### src/rtl/sparc_alu_pkg.sv
// Shared ALU record types, widths and MISR taps for the ALU capture path.
package sparc_alu_pkg;

    localparam int OP_W   = 6;
    localparam int DATA_W = 32;
    localparam int ICC_W  = 4;
    localparam int REC_W  = OP_W + DATA_W + ICC_W;

    localparam int MISR_TAP3 = 31;
    localparam int MISR_TAP2 = 21;
    localparam int MISR_TAP1 = 1;
    localparam int MISR_TAP0 = 0;

    typedef struct packed {
        logic [OP_W-1:0]   op;
        logic [DATA_W-1:0] res;
        logic [ICC_W-1:0]  icc;   // {N,Z,V,C}
    } alu_rec_t;

    // One MISR step: shift in the tap feedback, then fold in result, icc and opcode.
    function automatic logic [DATA_W-1:0] misr_next(input logic [DATA_W-1:0] sig,
                                                    input alu_rec_t          rec);
        logic fb;
        fb = sig[MISR_TAP3] ^ sig[MISR_TAP2] ^ sig[MISR_TAP1] ^ sig[MISR_TAP0];
        return {sig[DATA_W-2:0], fb} ^ rec.res
               ^ {{(DATA_W-ICC_W-OP_W){1'b0}}, rec.icc, rec.op};
    endfunction

endpackage

### src/rtl/sync_fifo.sv
// Generic single-clock FIFO; write-to-read latency 1 cycle, no bypass.
// Backpressure via full/empty; pushes while full and pops while empty are ignored.
module sync_fifo #(
    parameter int DEPTH  = 8,
    parameter int ADDR_W = 3,
    parameter int WIDTH  = 42
) (
    input  logic             clk,
    input  logic             rst_n,
    input  logic             clear,
    input  logic             push,
    input  logic             pop,
    input  logic [WIDTH-1:0] wr_dat,
    output logic [WIDTH-1:0] rd_dat,
    output logic             full,
    output logic             empty
);

    logic [WIDTH-1:0]  mem [DEPTH];
    logic [ADDR_W-1:0] wr_ptr;
    logic [ADDR_W-1:0] rd_ptr;
    logic [ADDR_W:0]   occ;
    logic              push_ok;
    logic              pop_ok;

    assign full    = (occ == (ADDR_W+1)'(DEPTH));
    assign empty   = (occ == '0);
    assign push_ok = push & ~full & ~clear;
    assign pop_ok  = pop & ~empty & ~clear;
    assign rd_dat  = mem[rd_ptr];

    // DEPTH is a power of two, so pointers wrap naturally.
    always_ff @(posedge clk or negedge rst_n) begin
        if (!rst_n) begin
            wr_ptr <= '0;
            rd_ptr <= '0;
            occ    <= '0;
        end else if (clear) begin
            wr_ptr <= '0;
            rd_ptr <= '0;
            occ    <= '0;
        end else begin
            if (push_ok) wr_ptr <= wr_ptr + ADDR_W'(1);
            if (pop_ok)  rd_ptr <= rd_ptr + ADDR_W'(1);
            case ({push_ok, pop_ok})
                2'b10:   occ <= occ + (ADDR_W+1)'(1);
                2'b01:   occ <= occ - (ADDR_W+1)'(1);
                default: occ <= occ;
            endcase
        end
    end

    // Storage needs no reset: entries are only visible once occupancy covers them.
    always_ff @(posedge clk) begin
        if (push_ok) mem[wr_ptr] <= wr_dat;
    end

endmodule

### src/rtl/alu_result_collector.sv
// ALU capture end: buffers {op,res,icc} records, drains them over valid/ready, keeps count + MISR.
// Latency 1 cycle push-to-head; in_ready = !full (no push on a full cycle even with a pop), overflow sets dropped.
module alu_result_collector
    import sparc_alu_pkg::*;
#(
    parameter int DEPTH  = 8,
    parameter int ADDR_W = 3,
    parameter int CNT_W  = 8
) (
    input  logic              clk,
    input  logic              rst_n,
    input  logic              clear,
    input  logic              in_valid,
    output logic              in_ready,
    input  logic [OP_W-1:0]   in_op,
    input  logic [DATA_W-1:0] in_res,
    input  logic              in_n,
    input  logic              in_z,
    input  logic              in_v,
    input  logic              in_c,
    output logic              out_valid,
    input  logic              out_ready,
    output logic [OP_W-1:0]   out_op,
    output logic [DATA_W-1:0] out_res,
    output logic [ICC_W-1:0]  out_icc,
    output logic [CNT_W-1:0]  count,
    output logic [DATA_W-1:0] signature,
    output logic              dropped
);

    alu_rec_t         in_rec;
    alu_rec_t         head_rec;
    logic [REC_W-1:0] head_dat;
    logic             full;
    logic             empty;
    logic             push;
    logic             pop;

    assign in_rec    = {in_op, in_res, in_n, in_z, in_v, in_c};
    assign in_ready  = ~full;
    assign out_valid = ~empty;
    // clear wins over both handshakes in the same cycle.
    assign push      = in_valid & in_ready & ~clear;
    assign pop       = out_valid & out_ready & ~clear;

    sync_fifo #(
        .DEPTH  (DEPTH),
        .ADDR_W (ADDR_W),
        .WIDTH  (REC_W)
    ) u_fifo (
        .clk    (clk),
        .rst_n  (rst_n),
        .clear  (clear),
        .push   (push),
        .pop    (pop),
        .wr_dat (in_rec),
        .rd_dat (head_dat),
        .full   (full),
        .empty  (empty)
    );

    // Stale storage is masked so the read port shows zeros while empty.
    assign head_rec = out_valid ? alu_rec_t'(head_dat) : '0;
    assign out_op   = head_rec.op;
    assign out_res  = head_rec.res;
    assign out_icc  = head_rec.icc;

    always_ff @(posedge clk or negedge rst_n) begin
        if (!rst_n) begin
            count     <= '0;
            signature <= '0;
            dropped   <= 1'b0;
        end else if (clear) begin
            count     <= '0;
            signature <= '0;
            dropped   <= 1'b0;
        end else begin
            if (push) begin
                signature <= misr_next(signature, in_rec);
                if (count != '1) count <= count + CNT_W'(1);
            end
            if (in_valid && full) dropped <= 1'b1;
        end
    end

endmodule

### config.mk
export PLATFORM = ihp-sg13g2
export DESIGN_NAME = alu_result_collector
export DESIGN_NICKNAME = d
export VERILOG_FILES = /design/src/rtl/sparc_alu_pkg.sv /design/src/rtl/sync_fifo.sv /design/src/rtl/alu_result_collector.sv
export SDC_FILE = /design/constraint.sdc
export NUM_CORES = 1
export LEC_CHECK = 0
export ABC_AREA = 1
export BUFFER_PORTS_ARGS = -buffer_cell sg13g2_buf_2
export CAP_MARGIN = 10
export CORE_MARGIN = 22
export CORE_UTILIZATION = 40
export CTS_CLUSTER_SIZE = 4
export DETAILED_ROUTE_END_ITERATION = 10
export PLACE_DENSITY_LB_ADDON = 0.25
export SYNTH_ARGS = -nofsm -noshare
export SYNTH_HDL_FRONTEND = slang
export SYNTH_SLANG_ARGS = --single-unit
export TNS_END_PERCENT = 30
### constraint.sdc
create_clock -name clk -period 1.2 [get_ports clk]
set_input_delay 0 -clock clk [delete_from_list [all_inputs] [get_ports clk]]
set_output_delay 0 -clock clk [all_outputs]
set_load 0.1 [all_outputs]
### ihp-sg13g2_excerpts/config.mk
# Some lines of ihp-sg13g2/config.mk
# The design's config.mk overrides what is set with ?=.
export DONT_USE_CELLS += \
sg13g2_lgcp_1 \
sg13g2_sighold \
sg13g2_slgcp_1 \
sg13g2_dfrbp_2
export IO_PLACER_V ?= Metal2
export IO_PLACER_H ?= Metal3
export MIN_ROUTING_LAYER    ?= Metal2
export MAX_ROUTING_LAYER    ?= Metal5
### ihp-sg13g2_excerpts/tech.lef
# Some lines of ihp-sg13g2/lef/sg13g2_tech.lef
LAYER Metal2
  TYPE ROUTING ;
  DIRECTION VERTICAL ;
  PITCH 0.48 ;
  WIDTH 0.20 ;
END Metal2
LAYER Metal3
  TYPE ROUTING ;
  DIRECTION HORIZONTAL ;
  PITCH 0.42 ;
  WIDTH 0.20 ;
END Metal3
LAYER Metal4
  TYPE ROUTING ;
  DIRECTION VERTICAL ;
  PITCH 0.48 ;
  WIDTH 0.20 ;
END Metal4
LAYER Metal5
  TYPE ROUTING ;
  DIRECTION HORIZONTAL ;
  PITCH 0.42 ;
  WIDTH 0.20 ;
END Metal5
# Some lines of ihp-sg13g2/lef/sg13g2_stdcell.lef
SITE CoreSite
  CLASS CORE ;
  SIZE 0.48 BY 3.78 ;
END CoreSite
### ihp-sg13g2_excerpts/setRC.tcl
# Some lines of ihp-sg13g2/setRC.tcl
# Resistance in kohm and capacitance in pF, per um of wire. Final timing uses extracted values instead.
set_layer_rc -layer Metal2 -resistance 2.53519E-03 -capacitance 1.69121E-04
set_layer_rc -layer Metal3 -resistance 1.54329E-03 -capacitance 1.82832E-04
set_layer_rc -layer Metal4 -resistance 6.31424E-04 -capacitance 1.66454E-04
set_layer_rc -layer Metal5 -resistance 6.84051E-04 -capacitance 8.57431E-05
set_wire_rc -signal -resistance 2.07259E-03 -capacitance 1.73072E-04
set_wire_rc -clock -resistance 2.48603E-03 -capacitance 1.44812E-04
### ihp-sg13g2_excerpts/cells.lib
/* Parts of the Liberty data used for synthesis and timing (excerpt, values as in the source). It
   holds, for a selection of cell families, the type with the most total area after synthesis of run
   1. It also covers part of the worst setup path after layout of run 1. Some of that path's arcs
   have their delay table, with only the index points near the path's slews and loads. Where several
   tables fit an arc's edges, the slowest sets its delay; tables that set no delay on this path are
   left out. The other tables are samples, cut to their first index points. Other cells, attributes
   and tables are omitted. */
/* ihp-sg13g2/lib/sg13g2_stdcell_typ_1p20V_25C.lib */
library (sg13g2_stdcell_typ_1p20V_25C) {
  delay_model : table_lookup;
  capacitive_load_unit (1,pf);
  leakage_power_unit : "1pW";
  time_unit : "1ns";
  voltage_unit : "1V";
  nom_temperature : 25;
  nom_voltage : 1.2;
  operating_conditions (sg13g2_stdcell_typ_1p20V_25C) {
    process : 1;
    temperature : 25;
    voltage : 1.2;
  }
  lu_table_template (TIMING_DELAY_7x7ds1) {
    variable_1 : input_net_transition;
    variable_2 : total_output_net_capacitance;
  }
  power_lut_template (passive_POWER_7x1ds1) {
    variable_1 : input_transition_time;
  }
  cell (sg13g2_a21oi_1) {
    area : 9.072;
    cell_leakage_power : 114.477;
    pin (Y) {
      direction : "output";
      function : "!((A1*A2)+B1)";
    }
    pin (A1) {
      direction : "input";
      capacitance : 0.00301392;
    }
    pin (A2) {
      direction : "input";
      capacitance : 0.00304949;
    }
    pin (B1) {
      direction : "input";
      capacitance : 0.00287829;
    }
  }
  cell (sg13g2_a21oi_2) {
    area : 14.5152;
    pin (Y) {
      direction : "output";
      function : "!((A1*A2)+B1)";
      timing () {
        related_pin : "A2";
        timing_sense : negative_unate;
        timing_type : combinational;
        cell_rise (TIMING_DELAY_7x7ds1) {
          index_1 ("0.0186, 0.0966, 0.174");
          index_2 ("0.001, 0.0468");
          values ( \
            "0.0509954, 0.185723", \
            "0.0785486, 0.218856", \
            "0.0945351, 0.246691" \
          );
        }
      }
    }
    pin (A1) {
      direction : "input";
      capacitance : 0.00581304;
    }
    pin (A2) {
      direction : "input";
      capacitance : 0.00608028;
    }
    pin (B1) {
      direction : "input";
      capacitance : 0.00564011;
    }
  }
  cell (sg13g2_buf_16) {
    area : 45.36;
    pin (X) {
      direction : "output";
      function : "A";
      timing () {
        related_pin : "A";
        timing_sense : positive_unate;
        timing_type : combinational;
        cell_fall (TIMING_DELAY_7x7ds1) {
          index_1 ("0.0186, 0.0966, 0.174");
          index_2 ("0.001, 0.3744");
          values ( \
            "0.0631229, 0.12956", \
            "0.100157, 0.167888", \
            "0.124746, 0.194519" \
          );
        }
      }
    }
    pin (A) {
      direction : "input";
      capacitance : 0.0170499;
    }
  }
  cell (sg13g2_buf_8) {
    area : 23.5872;
    pin (X) {
      direction : "output";
      function : "A";
      timing () {
        related_pin : "A";
        timing_sense : positive_unate;
        timing_type : combinational;
        cell_fall (TIMING_DELAY_7x7ds1) {
          index_1 ("0.0186, 0.0966, 0.174");
          index_2 ("0.001, 0.1872");
          values ( \
            "0.0630408, 0.128584", \
            "0.100198, 0.166951", \
            "0.124937, 0.193854" \
          );
        }
      }
    }
    pin (A) {
      direction : "input";
      capacitance : 0.00856578;
    }
  }
  cell (sg13g2_dfrbpq_1) {
    area : 48.9888;
    cell_leakage_power : 510.516;
    pin (Q) {
      direction : "output";
      function : "IQ";
    }
    pin (CLK) {
      direction : "input";
      capacitance : 0.00276968;
      internal_power () {
        rise_power (passive_POWER_7x1ds1) {
          index_1 ("0.0186, 0.0966");
          values ( \
            "0.0110468, 0.0106605" \
          );
        }
      }
    }
    pin (D) {
      direction : "input";
      capacitance : 0.00141962;
    }
    pin (RESET_B) {
      direction : "input";
      capacitance : 0.00508666;
    }
    ff (IQ,IQN) {
      clear : "RESET_B'";
      clocked_on : "CLK";
      next_state : "D";
    }
  }
  cell (sg13g2_dfrbpq_2) {
    area : 50.8032;
    pin (Q) {
      direction : "output";
      function : "IQ";
      timing () {
        related_pin : "CLK";
        timing_sense : non_unate;
        timing_type : rising_edge;
        cell_fall (TIMING_DELAY_7x7ds1) {
          index_1 ("0.0186, 0.0966");
          index_2 ("0.001, 0.0468");
          values ( \
            "0.166796, 0.229169", \
            "0.204373, 0.266674" \
          );
        }
      }
    }
    pin (CLK) {
      direction : "input";
      capacitance : 0.00277906;
    }
    pin (D) {
      direction : "input";
      capacitance : 0.00142328;
    }
    pin (RESET_B) {
      direction : "input";
      capacitance : 0.00513072;
    }
    ff (IQ,IQN) {
      clear : "RESET_B'";
      clocked_on : "CLK";
      next_state : "D";
    }
  }
  cell (sg13g2_nand2_1) {
    area : 7.2576;
    cell_leakage_power : 81.2456;
    pin (Y) {
      direction : "output";
      function : "!(A*B)";
    }
    pin (A) {
      direction : "input";
      capacitance : 0.00288593;
    }
    pin (B) {
      direction : "input";
      capacitance : 0.00297812;
    }
  }
  cell (sg13g2_o21ai_1) {
    area : 9.072;
    cell_leakage_power : 126.64;
    pin (Y) {
      direction : "output";
      function : "!((A1+A2)*B1)";
      timing () {
        related_pin : "B1";
        timing_sense : negative_unate;
        timing_type : combinational;
        when : "(!A1 * A2)";
        cell_fall (TIMING_DELAY_7x7ds1) {
          index_1 ("0.0186, 0.0966, 0.174");
          index_2 ("0.001, 0.0234");
          values ( \
            "0.0305325, 0.125421", \
            "0.0513187, 0.164905", \
            "0.0623565, 0.198658" \
          );
        }
      }
    }
    pin (A1) {
      direction : "input";
      capacitance : 0.00337155;
    }
    pin (A2) {
      direction : "input";
      capacitance : 0.0033406;
    }
    pin (B1) {
      direction : "input";
      capacitance : 0.00320963;
    }
  }
}
* Use of the excerpt's cells after synthesis of run 1
** Cells by type
- dfrbpq_1 :: number 387, area 18958.7 sq um
- o21ai_1 :: number 495, area 4490.6 sq um
- nand2_1 :: number 414, area 3004.6 sq um
- a21oi_1 :: number 177, area 1605.7 sq um
- buf_8 :: number 14, area 330.2 sq um
- other types (24) :: number 623, area 5432.8 sq um
- total :: number 2110, area 33822.8 sq um

* Worst setup path after layout of run 1, arc by arc
Loads are pin plus wire capacitance. Wire resistance can move a delay away from a plain table lookup.
** Launch
- Kind :: register to output
- Launch clock arrival :: 0.3299 ns
** Arc by arc
- dfrbpq_2 :: timing arc CLK -> Q, transitions rise -> fall, input wire delay 0.0000 ns, input transition 0.0204 ns, load 0.0346 pF, cell delay 0.2131 ns, arrival at the output 0.5430 ns
- buf_16 :: timing arc A -> X, transitions fall -> fall, input wire delay 0.0004 ns, input transition 0.0654 ns, load 0.1153 pF, cell delay 0.1046 ns, arrival at the output 0.6480 ns
- buf_8 :: timing arc A -> X, transitions fall -> fall, input wire delay 0.0020 ns, input transition 0.0378 ns, load 0.0686 pF, cell delay 0.0949 ns, arrival at the output 0.7449 ns
- buf_8 :: timing arc A -> X, transitions fall -> fall, input wire delay 0.0020 ns, input transition 0.0408 ns, load 0.0308 pF, cell delay 0.0841 ns, arrival at the output 0.8310 ns
- a21oi_2 :: timing arc A2 -> Y, transitions fall -> rise, input wire delay 0.0001 ns, input transition 0.0271 ns, load 0.0075 pF, cell delay 0.0730 ns, arrival at the output 0.9041 ns
- o21ai_1 :: timing arc B1 -> Y, transitions rise -> fall, input wire delay 0.0001 ns, input transition 0.0639 ns, load 0.0073 pF, cell delay 0.0724 ns, arrival at the output 0.9765 ns
- a21o_1 :: timing arc A2 -> X, transitions fall -> fall, input wire delay 0.0001 ns, input transition 0.0605 ns, load 0.0114 pF, cell delay 0.1472 ns, arrival at the output 1.1238 ns
- a21oi_2 :: timing arc A2 -> Y, transitions fall -> rise, input wire delay 0.0002 ns, input transition 0.0508 ns, load 0.0398 pF, cell delay 0.1774 ns, arrival at the output 1.3014 ns
- buf_16 :: timing arc A -> X, transitions rise -> rise, input wire delay 0.0022 ns, input transition 0.1861 ns, load 0.1035 pF, cell delay 0.1412 ns, arrival at the output 1.4448 ns
** At the end point
- Arrival time :: 1.4468 ns
- Data required time :: 1.2000 ns
- Path slack :: -0.2468 ns

==> run_results.csv, run 1 <==
group,metric,value,unit
outcome,status,"finished, violations left",
outcome,violations,"fanout limit, setup timing",
clock_tree,root_buffer,"buf_16",
route,first_pass_iters,5,
worst_setup_path,crit_path_top_delay_cell,"dfrbpq_2",
pwr,power_frac_comb,0.280,
worst_setup_path,r2r-start,"u_fifo.occ[1]",
worst_setup_path,required,1.20,ns
hold_path,hp-start,"in_res[30]",
logic_synthesis,synth-seq-area-share,0.5605,
clock_tree,clk_latency,0.33,ns
floorplanning,die_y,334.8,um
sta,fin_ws,-0.2469,ns
sta,maxSlewViolCount,0,
cells_and_area,fin_nets,2928,
worst_setup_path,rr_endpoint,"u_fifo.mem[5][4]",
logic_synthesis,synth_comb_area_leader,"compound AO/OA/AOI/OAI gates",
logic_synthesis,yosysTopAreaCellShare,0.5605,
global_routing,grt_max_degree,17,
logic_synthesis,synth_mux_area_frac,0.01287,
clock_tree,htree_levels,4,
place,dp.final_hpwl,59070,um
floorplanning,die_x,334.8,um
pwr,power.density,1128,nW/um^2
pwr,power.total,59.65,mW
logic_synthesis,synth_xor_area_frac,0.01931,
route,via_per_inst,5.787,
sta,max_freq,691.2,MHz
floorplanning,core_area,83430,um^2
sta,rsz0062_at_grt,"yes",
worst_setup_path,slowest_delay,0.21,ns
floorplanning,io_pins,132,
sta,holdWs,0.2385,ns
floorplanning,start_util,0.4054,
place,port_buffers,131,
sta,tightest_slew,0.3641,ns
hold_path,hold_path_depth,4,
sta,skew,0.007532,ns
logic_synthesis,synthSimpleGateAreaFrac,0.1107,
sta,finalSetupViolCount,375,
worst_setup_path,crit_type,"register to output pin",
worst_setup_path,r2r_slack,-0.19,ns
logic_synthesis,synth_compound_area_frac,0.2070,
sta,drv_fanout,1,
route,ant_nets,0,
logic_synthesis,synthTopCellsByArea,"dfrbpq_1 (56%), o21ai_1 (13%), nand2_1 (8.9%)",
cells_and_area,antenna_cells,0,
floorplanning,taps,0,
logic_synthesis,synth_seq_cells,387,
cells_and_area,area_delta_synth_final,56.32,%
worst_setup_path,crit_path_end_kind,"output pin",
clock_tree,cts_tree,"built",
cells_and_area,multiInputGateArea,12810,um^2
sta,slew_headroom,0.8548,
logic_synthesis,yosys_warnings,1,
floorplanning,num_rows,76,
route,drt_wl_total,84130,um
logic_synthesis,yosys.area.top_type,"dfrbpq_1",
worst_setup_path,startpoint_type,"register",
worst_setup_path,crit_path_cell_trace,"buf_16 > buf_8 > buf_8 > a21oi_2 > o21ai_1 > a21o_1 > a21oi_2 > buf_16",
place,gp_congestion,0.5058,
floorplanning,dieArea,112100,um^2
route,drc,0,
logic_synthesis,syn_avg_cell_area,16.03,um^2
job,max-cap-violations,0,
logic_synthesis,yosys.cell_types.count,29,
clock_tree,cts.path.max_buffers,3,
sta,post-route-period-util,1.206,
worst_setup_path,cp.arrival,1.45,ns
clock_tree,cts_buffers,114,
cells_and_area,seqCellArea,18980,um^2
cells_and_area,finalCoreUtilization,0.6338,
global_routing,grt_pass1_wl,123900,um
pwr,p_sw,15.77,mW
sta,final_hold_viol_count,0,
sta,period_minus_slack,1.447,ns
place,pre_cts_ws,-0.06831,ns
pwr,p_seq_frac,0.366,
clock_tree,cts.sinks,387,
cells_and_area,drive_gt1_frac,0.2697,
global_routing,grt_overflow,0,
global_routing,grt_pass1_vias,17050,
worst_setup_path,critPathMaxFanout,8,
pwr,ir_drop,161.2,mV
route,drt_iter0_drc,975,
logic_synthesis,synthCells,2110,
global_routing,grt_usage,0.09528,
cells_and_area,nFillCells,3784,
global_routing,antenna_found_initial,0,
clock_tree,clk_pin_slew,0.02,ns
route,num_vias,16780,
pwr,p_leak,2521,nW
worst_setup_path,r2r_cells,14,
pwr,p_clk_frac,0.353,
route,wl_per_cell,29.02,um
hold_path,hold_path_class,"primary input to register",
pwr,internal-power,43.87,mW
pwr,switching_share,0.2644,
hold_path,whs_endpoint,"u_fifo.mem[0][34]",
logic_synthesis,synth_area,33820,um^2
-- cells by family (layout without fill, tap and decap cells) --
| logic type | count (synthesis) | after routing |
|---|---|---|
| simple gates | 497 | 497 |
| mux | 24 | 24 |
| xor+xnor | 45 | 45 |
| flops | 387 | 387 |
| compound gates | 748 | 748 |
| other cells | 1 | 336 |
| buf+inv | 408 | 862 |
-- per-layer routing --
layer / wire length, um / up-vias / global-route usage
Metal1: - / 8463 / -
Metal2: 44630 / 7890 / 0.2336
Metal3: 36320 / 421 / 0.1516
Metal4: 3175 / 2 / 0.004628
Metal5: 3 / - / 0
-- area by class of cell --
cell class | instances | share of cell area
clock buffer | 133 | 0.1112
sequential | 387 | 0.3589
timing repair buffer | 514 | 0.2184
inverter | 214 | 0.02306
clock inverter | 1 | 0.0001029
multi-input combinational | 1314 | 0.2423
tie | 336 | 0.04612
-- per-stage QoR --
step	std cells	instance area (um^2)	TNS (ns)
after floorplan	2445	36810	-19.14
after global placement	2680	41350	-0.6261
after detailed placement	2680	41350	-4.261
after CTS	2883	50900	-35.57
after global routing	2899	52870	-75.86
final	2899	52870	-35.99
-- sequential cells by signal, summed over array words and instances (netlist names) --
register	flops
u_fifo.rd_ptr	3
u_fifo.wr_ptr	3
dropped	1
u_fifo.occ	4
count	8
signature	32
u_fifo.mem	336
-- worst max-delay path: cells and delay by family (launching register included) --
family                 cells  cell delay, ns
AO/OA/AOI/OAI              4            0.47
buffers and inverters      4            0.41
flip-flops                 1            0.21
-- cells in the mapped netlist --
cell type	count
nor2b_2	1
nand3_1	6
nand4_1	1
nor2_2	4
o21ai_1	495
buf_4	20
nand2b_1	25
inv_4	1
a21o_1	40
a21oi_1	177
xor2_1	4
or2_1	2
tiehi	1
buf_2	37
dfrbpq_1	387
nor2_1	24
a221oi_1	2
nand2_1	414
inv_1	211
nor3_2	1
a22oi_1	34
buf_8	14
nor3_1	11
nor2b_1	3
nand2_2	5
inv_2	2
xnor2_1	41
mux2_1	24
buf_1	123
-- what timing repair did --
item / 4_1_cts / 5_1_grt
pin swaps: 88 / 54
endpoints found under the setup margin: 312 / 421
gates cloned: 0 / 0
setup buffers: 25 / 17
hold buffers: 46 / 0
hold endpoints to repair: 173 / 0
resized for setup: 335 / 197
-- power by group through the flow --
stage,registers [mW],clock network (mW),logic (mW)
floorplan,22.1,0,7.77
global route,22.0,21.7,17.6
global placement,21.8,0,14.8
finish,21.9,21.1,16.7
detailed placement,21.8,0,15.0
CTS,21.8,21.1,16.2
-- worst max path at each step --
stage | end | slack [ns] | cells past startpoint | from
6_report | out_res[4] | -0.25 | 8 | u_fifo.rd_ptr[2]
5_1_grt | out_res[4] | -0.36 | 8 | u_fifo.rd_ptr[2]
4_1_cts | out_res[4] | -0.27 | 9 | u_fifo.rd_ptr[0]
3_5_place_dp | u_fifo.mem[6][18] | -0.07 | 13 | u_fifo.occ[1]
3_3_place_gp | u_fifo.mem[6][18] | -0.03 | 13 | u_fifo.occ[1]
2_1_floorplan | u_fifo.mem[0][4] | -0.12 | 14 | u_fifo.occ[0]
-- placed cells by master, fill, tap and decap left out, types with 74 or more instances in the layout --
cell	count
a21oi_1	74
a21oi_2	103
buf_16	264
buf_2	135
buf_8	111
dfrbpq_1	378
inv_1	205
nand2_1	312
nand2_2	107
o21ai_1	495
tiehi	336
No activity file was read; power rests on OpenSTA's default activity.
==> run 2, diff against run 1 <==
--- a/config.mk
+++ b/config.mk
@@ -15,5 +15,6 @@
 export PLACE_DENSITY_LB_ADDON = 0.25
 export SYNTH_ARGS = -nofsm -noshare
 export SYNTH_HDL_FRONTEND = slang
+export SYNTH_HIERARCHICAL = 1
 export SYNTH_SLANG_ARGS = --single-unit
 export TNS_END_PERCENT = 30
==> run 2 against run 1 <==
Routed wire length up 0.74%. Setup slack worse by 0.13 ns. Fmax down 8.3%. Critical path depth up 9. Sequential share of layout area up 0.14 points. Non-clock buffer count up 66. Cell count up 5.3%. Register-to-register slack worse by 0.19 ns. Highest routed layer unchanged. The flow still finishes with violations (fanout limit, setup timing). Critical endpoint is now u_fifo/mem[2][13]. First-iteration DRC count down 19%.
==> run_results.csv, run 2 <==
group,metric,value,unit
outcome,status,"finished, violations left",
outcome,violations,"fanout limit, setup timing",
hold_path,hold_path_depth,4,
sta,finalSetupViolCount,393,
worst_setup_path,critPathMaxFanout,7,
floorplanning,die_y,337.3,um
clock_tree,cts_buffers,114,
route,wl_metal2,45240,um
cells_and_area,nFillCells,4058,
logic_synthesis,yosysTopAreaCellShare,0.5510,
worst_setup_path,r2r_slack,-0.38,ns
global_routing,grt_max_degree,17,
sta,final_hold_viol_count,0,
cells_and_area,final_common_cell,"o21ai_1",
global_routing,grt_usage,0.09459,
global_routing,antenna_found_initial,0,
worst_setup_path,startpoint_type,"register",
place,place_area,42280,um^2
cells_and_area,top_regs,"u_fifo/mem x336, signature x32, count x8",
route,drt_iter0_drc,787,
clock_tree,cts.path.max_buffers,3,
cells_and_area,largest_reg_flops,336,
logic_synthesis,synth_most_common_cell,"o21ai_1",
place,port_buffers,131,
sta,maxSlewViolCount,0,
logic_synthesis,synth_area,34410,um^2
floorplanning,die_x,337.3,um
floorplanning,core_area,85220,um^2
floorplanning,taps,0,
logic_synthesis,yosys.cell_types.count,28,
sta,max_freq,633.5,MHz
route,wl_metal3,37070,um
clock_tree,cts.sinks,387,
sta,period_minus_slack,1.579,ns
logic_synthesis,synthFlopType,"dfrbpq_1",
pwr,p_leak,2587,nW
logic_synthesis,yosys-top-cells-count,"o21ai_1 (511), dfrbpq_1 (387), nand2_1 (370)",
global_routing,grt_pass1_wl,124900,um
sta,skew,0.006351,ns
route,drc,0,
clock_tree,htree_levels,4,
logic_synthesis,yosys_warnings,4,
sta,slew_headroom,0.8524,
sta,rsz0062_at_grt,"yes",
place,pre_cts_ws,-0.3364,ns
cells_and_area,mostFrequentLayoutCells,"o21ai_1 (511), dfrbpq_1 (380), tiehi (336)",
worst_setup_path,rr_endpoint,"u_fifo/mem[2][13]",
sta,drv_fanout,1,
logic_synthesis,synthCells,2155,
floorplanning,start_util,0.4037,
cells_and_area,stdcell_count,3053,
logic_synthesis,synthTopCellsByArea,"dfrbpq_1 (55%), o21ai_1 (13%), nand2_1 (7.8%)",
cells_and_area,top_register,"u_fifo/mem",
floorplanning,io_pins,132,
global_routing,grt_pass1_vias,17410,
worst_setup_path,crit_type,"register to register",
pwr,power.density,1039,nW/um^2
place,numPlacedInstances,2815,
logic_synthesis,synth-seq-area-share,0.5510,
sta,tightest_slew,0.3700,ns
route,drt_wl_total,84760,um
sta,holdWs,0.04122,ns
worst_setup_path,cp.arrival,1.77,ns
sta,fin_ws,-0.3786,ns
cells_and_area,area_delta_synth_final,53.04,%
route,dr_wl_metal4,2395,um
route,top_layer_used,"Metal5",
clock_tree,root_buffer,"buf_16",
hold_path,whs_endpoint,"signature[21]",
hold_path,hp-start,"in_res[21]",
cells_and_area,antenna_cells,0,
place,dp.final_hpwl,58830,um
global_routing,grt_overflow,0,
hold_path,hold_path_class,"primary input to register",
route,num_vias,17340,
worst_setup_path,required,1.40,ns
clock_tree,clk_latency,0.33,ns
route,via_per_inst,5.679,
worst_setup_path,crit_path_end_kind,"register",
clock_tree,clk_pin_slew,0.02,ns
logic_synthesis,syn_avg_cell_area,15.97,um^2
logic_synthesis,synth_seq_cells,387,
place,gp_congestion,0.5060,
pwr,ir_drop,40.61,mV
route,first_pass_iters,5,
logic_synthesis,yosys.area.top_type,"dfrbpq_1",
cells_and_area,drive_gt1_frac,0.2394,
cells_and_area,design_area,52660,um^2
cells_and_area,fin_nets,3082,
job,max-cap-violations,0,
route,wl_per_cell,27.76,um
floorplanning,num_rows,77,
worst_setup_path,r2r-start,"u_fifo/occ[2]",
route,ant_nets,0,
sta,post-route-period-util,1.316,
pwr,power.total,54.71,mW
clock_tree,cts_tree,"built",
floorplanning,dieArea,113800,um^2
worst_setup_path,r2r_cells,17,
run 2: cell types whose count changed after synthesis, moves of 23 or more:
cell | previous run | this run
mux2_1 | 24 | 0
a22oi_1 | 34 | 2
nand3_1 | 6 | 100
nand2b_1 | 25 | 117
nand3b_1 | 0 | 23
a21oi_1 | 177 | 149
nand2_1 | 414 | 370
a21o_1 | 40 | 0
buf_1 | 123 | 71
nor2b_1 | 3 | 67
inv_1 | 211 | 170
run 2: layer usage:
layer	up-vias	track usage
Metal4	12	0.0007921
Metal5	-	0
Metal3	407	0.1550
Metal2	8041	0.2301
Metal1	8877	-
run 2: final cells by class:
cell class,count,area (um^2),share of cell area
sequential,387,18970,0.3603
clock inverter,1,5.443,0.0001034
multi-input combinational,1442,13230,0.2512
timing repair buffer,580,11110,0.2110
inverter,174,1022,0.01940
tie,336,2439,0.04631
clock buffer,133,5880,0.1117
run 2: worst max-delay path by stage:
stage / from / endpoint / cells after the start
after floorplan: u_fifo/rd_ptr[2] / out_res[23] / 9
after global placement: u_fifo/rd_ptr[1] / out_res[26] / 8
after detailed placement: u_fifo/rd_ptr[0] / out_res[23] / 10
after CTS: u_fifo/rd_ptr[1] / out_res[1] / 9
after global routing: u_fifo/occ[2] / u_fifo/mem[2][12] / 17
final: u_fifo/occ[2] / u_fifo/mem[2][13] / 17
run 2: kinds of logic (layout without fill, tap and decap cells):
logic type / after synthesis / after routing / share of synthesized area
buffers and inverters: 325 / 888 / 0.07999
AO/OA/AOI/OAI: 664 / 664 / 0.1755
AND/OR/NAND/NOR: 742 / 742 / 0.1781
flip-flops: 387 / 387 / 0.5510
other: 1 / 336 / 0.0002109
XOR/XNOR: 36 / 36 / 0.01519
run 2: worst max-delay path, stage by stage (launching register included):
cell	delay, ns
dfrbpq_2	0.21
nor2_2	0.05
nand2_2	0.05
inv_4	0.04
inv_8	0.02
nand2_2	0.05
nor2_2	0.08
nand2_2	0.07
nor2_2	0.07
inv_2	0.05
nor2_2	0.09
buf_1	0.10
nand3_1	0.10
buf_2	0.12
buf_8	0.09
buf_16	0.09
buf_16	0.08
o21ai_1	0.08
run 2: timing repair:
| action | 4_1_cts | 5_1_grt |
|---|---|---|
| pin swaps | 25 | 26 |
| hold buffers | 41 | 0 |
| setup buffers | 45 | 27 |
| endpoints found under the hold margin | 90 | 0 |
| resized for setup | 274 | 138 |
| endpoints found under the setup margin | 420 | 421 |
run 2: report_power, final:
part	internal, mW	switching (mW)
Sequential	19.6	0.634
Combinational	5.99	7.33
Clock	15.6	5.56
run 2: stage by stage:
step                      utilization  setup TNS, ns
final                          0.6179        -102.87
after global routing           0.6179        -143.58
after CTS                      0.6046         -67.15
after floorplan                     -         -77.75
after global placement         0.4961         -79.88
after detailed placement       0.4961         -88.92
==> run 3, diff against run 2 <==
--- a/config.mk
+++ b/config.mk
@@ -12,6 +12,7 @@
 export CORE_UTILIZATION = 40
 export CTS_CLUSTER_SIZE = 4
 export DETAILED_ROUTE_END_ITERATION = 10
+export GPL_TIMING_DRIVEN = 0
 export PLACE_DENSITY_LB_ADDON = 0.25
 export SYNTH_ARGS = -nofsm -noshare
 export SYNTH_HDL_FRONTEND = slang
==> run 3 against run 2 <==
The flow still finishes with violations (fanout limit, setup timing). Critical path type is now register to output pin. Largest power group unchanged. Global-route usage increased by 3.6 points. Routed wire length increased by 42%. Combinational power decreased by 5%. Sequential share of layout area decreased by 1.2 points. Highest routed layer unchanged. Register-to-register slack got worse by 0.15 ns.
==> run_results.csv, run 3 (synthesis gave the netlist of run 2 again) <==
group,metric,value,unit
outcome,status,"finished, violations left",
outcome,violations,"fanout limit, setup timing",
worst_setup_path,r2r_slack,-0.53,ns
cells_and_area,top_register,"u_fifo/mem",
worst_setup_path,crit_end,"out_icc[2]",
global_routing,grt_overflow,0,
place,port_buffers,131,
sta,skew,0.01114,ns
sta,fin_ws,-0.5419,ns
clock_tree,cts.sinks,387,
cells_and_area,multiInputGateArea,13460,um^2
sta,slew_headroom,0.8031,
hold_path,hp-start,"in_op[3]",
worst_setup_path,crit_type,"register to output pin",
pwr,power.density,995.1,nW/um^2
worst_setup_path,r2r_cells,19,
pwr,ir_drop,32.18,mV
sta,finalSetupViolCount,419,
floorplanning,die_x,337.3,um
place,numPlacedInstances,2771,
worst_setup_path,required,1.20,ns
worst_setup_path,startpoint_type,"register",
floorplanning,num_rows,77,
cells_and_area,seqCellArea,18970,um^2
global_routing,antenna_found_initial,0,
sta,post-route-period-util,1.452,
place,pre_cts_ws,-1.307,ns
job,max-cap-violations,0,
place,dp.final_hpwl,83680,um
worst_setup_path,r2r-start,"u_fifo/occ[3]",
worst_setup_path,cp_num_cells,10,
clock_tree,cts.path.max_buffers,3,
global_routing,grt_pass1_vias,18390,
worst_setup_path,cp.arrival,1.74,ns
worst_setup_path,crit_path_top_delay_cell,"dfrbpq_2",
route,drt_iter0_drc,1709,
cells_and_area,mostFrequentLayoutCells,"o21ai_1 (511), dfrbpq_1 (381), tiehi (336)",
place,gp_congestion,0.5077,
cells_and_area,antenna_cells,0,
cells_and_area,final_common_cell,"o21ai_1",
worst_setup_path,crit_path_end_kind,"output pin",
cells_and_area,stdcell_count,3099,
floorplanning,taps,0,
floorplanning,core_area,85220,um^2
clock_tree,root_buffer,"buf_16",
floorplanning,die_y,337.3,um
route,ant_nets,0,
worst_setup_path,critPathMaxFanout,8,
sta,maxSlewViolCount,0,
sta,period_minus_slack,1.742,ns
route,drc,0,
worst_setup_path,rr_endpoint,"u_fifo/mem[3][6]",
sta,tightest_slew,0.4938,ns
global_routing,grt_usage,0.1309,
clock_tree,htree_levels,4,
route,via_per_inst,6.398,
hold_path,hold_path_class,"primary input to register",
floorplanning,dieArea,113800,um^2
worst_setup_path,crit_top_cell,"buf_8",
sta,rsz0062_at_grt,"yes",
cells_and_area,largest_reg_flops,336,
global_routing,grt_max_degree,17,
route,first_pass_iters,5,
pwr,power.total,54.22,mW
global_routing,grt_pass1_wl,160900,um
route,wl_per_cell,38.97,um
worst_setup_path,critPathLaunch,"u_fifo/rd_ptr[2]",
cells_and_area,nFillCells,3783,
sta,drv_fanout,1,
clock_tree,clk_pin_slew,0.02,ns
cells_and_area,top_regs,"u_fifo/mem x336, signature x32, count x8",
pwr,p_leak,2544,nW
route,num_vias,19830,
worst_setup_path,crit_path_cell_trace,"buf_8 > buf_1 > buf_4 > buf_16 > buf_8 > buf_8 > a21oi_1 > o21ai_1 > nor2b_2 > buf_8",
floorplanning,io_pins,132,
worst_setup_path,crit_family,"buffers and inverters",
clock_tree,cts_tree,"built",
cells_and_area,area_delta_synth_final,58.35,%
worst_setup_path,path_buf_inv,7,
cells_and_area,fin_nets,3127,
route,drt_wl_total,120800,um
clock_tree,clk_latency,0.34,ns
floorplanning,start_util,0.4037,
worst_setup_path,slowest_delay,0.21,ns
cells_and_area,drive_gt1_frac,0.2581,
sta,final_hold_viol_count,0,
clock_tree,cts_buffers,114,
sta,holdWs,0.05971,ns
sta,max_freq,574.1,MHz
run 3: routing by layer:
metal   routed length (um)  vias to the layer above  part of all wire  global-route usage
Metal1                   -                     8999                 -                   -
Metal2               57090                     9489              0.47              0.3131
Metal3               50760                     1297              0.42              0.2075
Metal4               12480                       42              0.10             0.01422
Metal5                 436                        -            0.0036           0.0008759
run 3: layout make-up:
type	instances	share of cell area
Multi-Input combinational cell	1442	0.2471
Inverter	174	0.01905
Clock inverter	1	0.00009990
Timing Repair Buffer	481	0.1673
Clock buffer	134	0.1081
Sequential cell	387	0.3482
Tie cell	336	0.04476
Buffer	144	0.06553
run 3: where the power goes:
part / total (mW) / internal [mW] / switching (mW)
registers: 20.3 / 19.6 / 0.642
logic: 12.6 / 4.89 / 7.74
clock network: 21.3 / 15.6 / 5.75
run 3: worst min-delay path, stage by stage:
cell and delay (ns):
buf_2 0.10, xor2_1 0.11, o21ai_1 0.10, o21ai_1 0.04
run 3: worst min path at each step:
| stage | to | slack, ns | cells past startpoint |
|---|---|---|---|
| floorplan | u_fifo/rd_ptr[0] | 0.06 | 1 |
| CTS | u_fifo/mem[5][36] | 0.004 | 3 |
| detailed placement | u_fifo/rd_ptr[0] | 0.20 | 2 |
| global placement | u_fifo/rd_ptr[1] | 0.20 | 2 |
| finish | signature[3] | 0.06 | 4 |
| global route | u_fifo/mem[5][36] | 0.04 | 3 |
run 3: metrics by stage:
stage	TNS, ns	utilization	cell area (um^2)
2_1_floorplan	-77.75	-	37460
3_3_place_gp	-233.82	0.4535	38650
3_5_place_dp	-409.06	0.4663	39740
4_1_cts	-143.23	0.6090	51900
5_1_grt	-197.49	0.6393	54490
6_report	-153.47	0.6393	54490
run 3: what timing repair did:
action,in CTS,in global routing
hold buffers,44,0
setup buffers,90,82
setup endpoints to repair,429,437
pin swaps,61,41
endpoints found under the hold margin,145,0
gates resized for setup,689,250
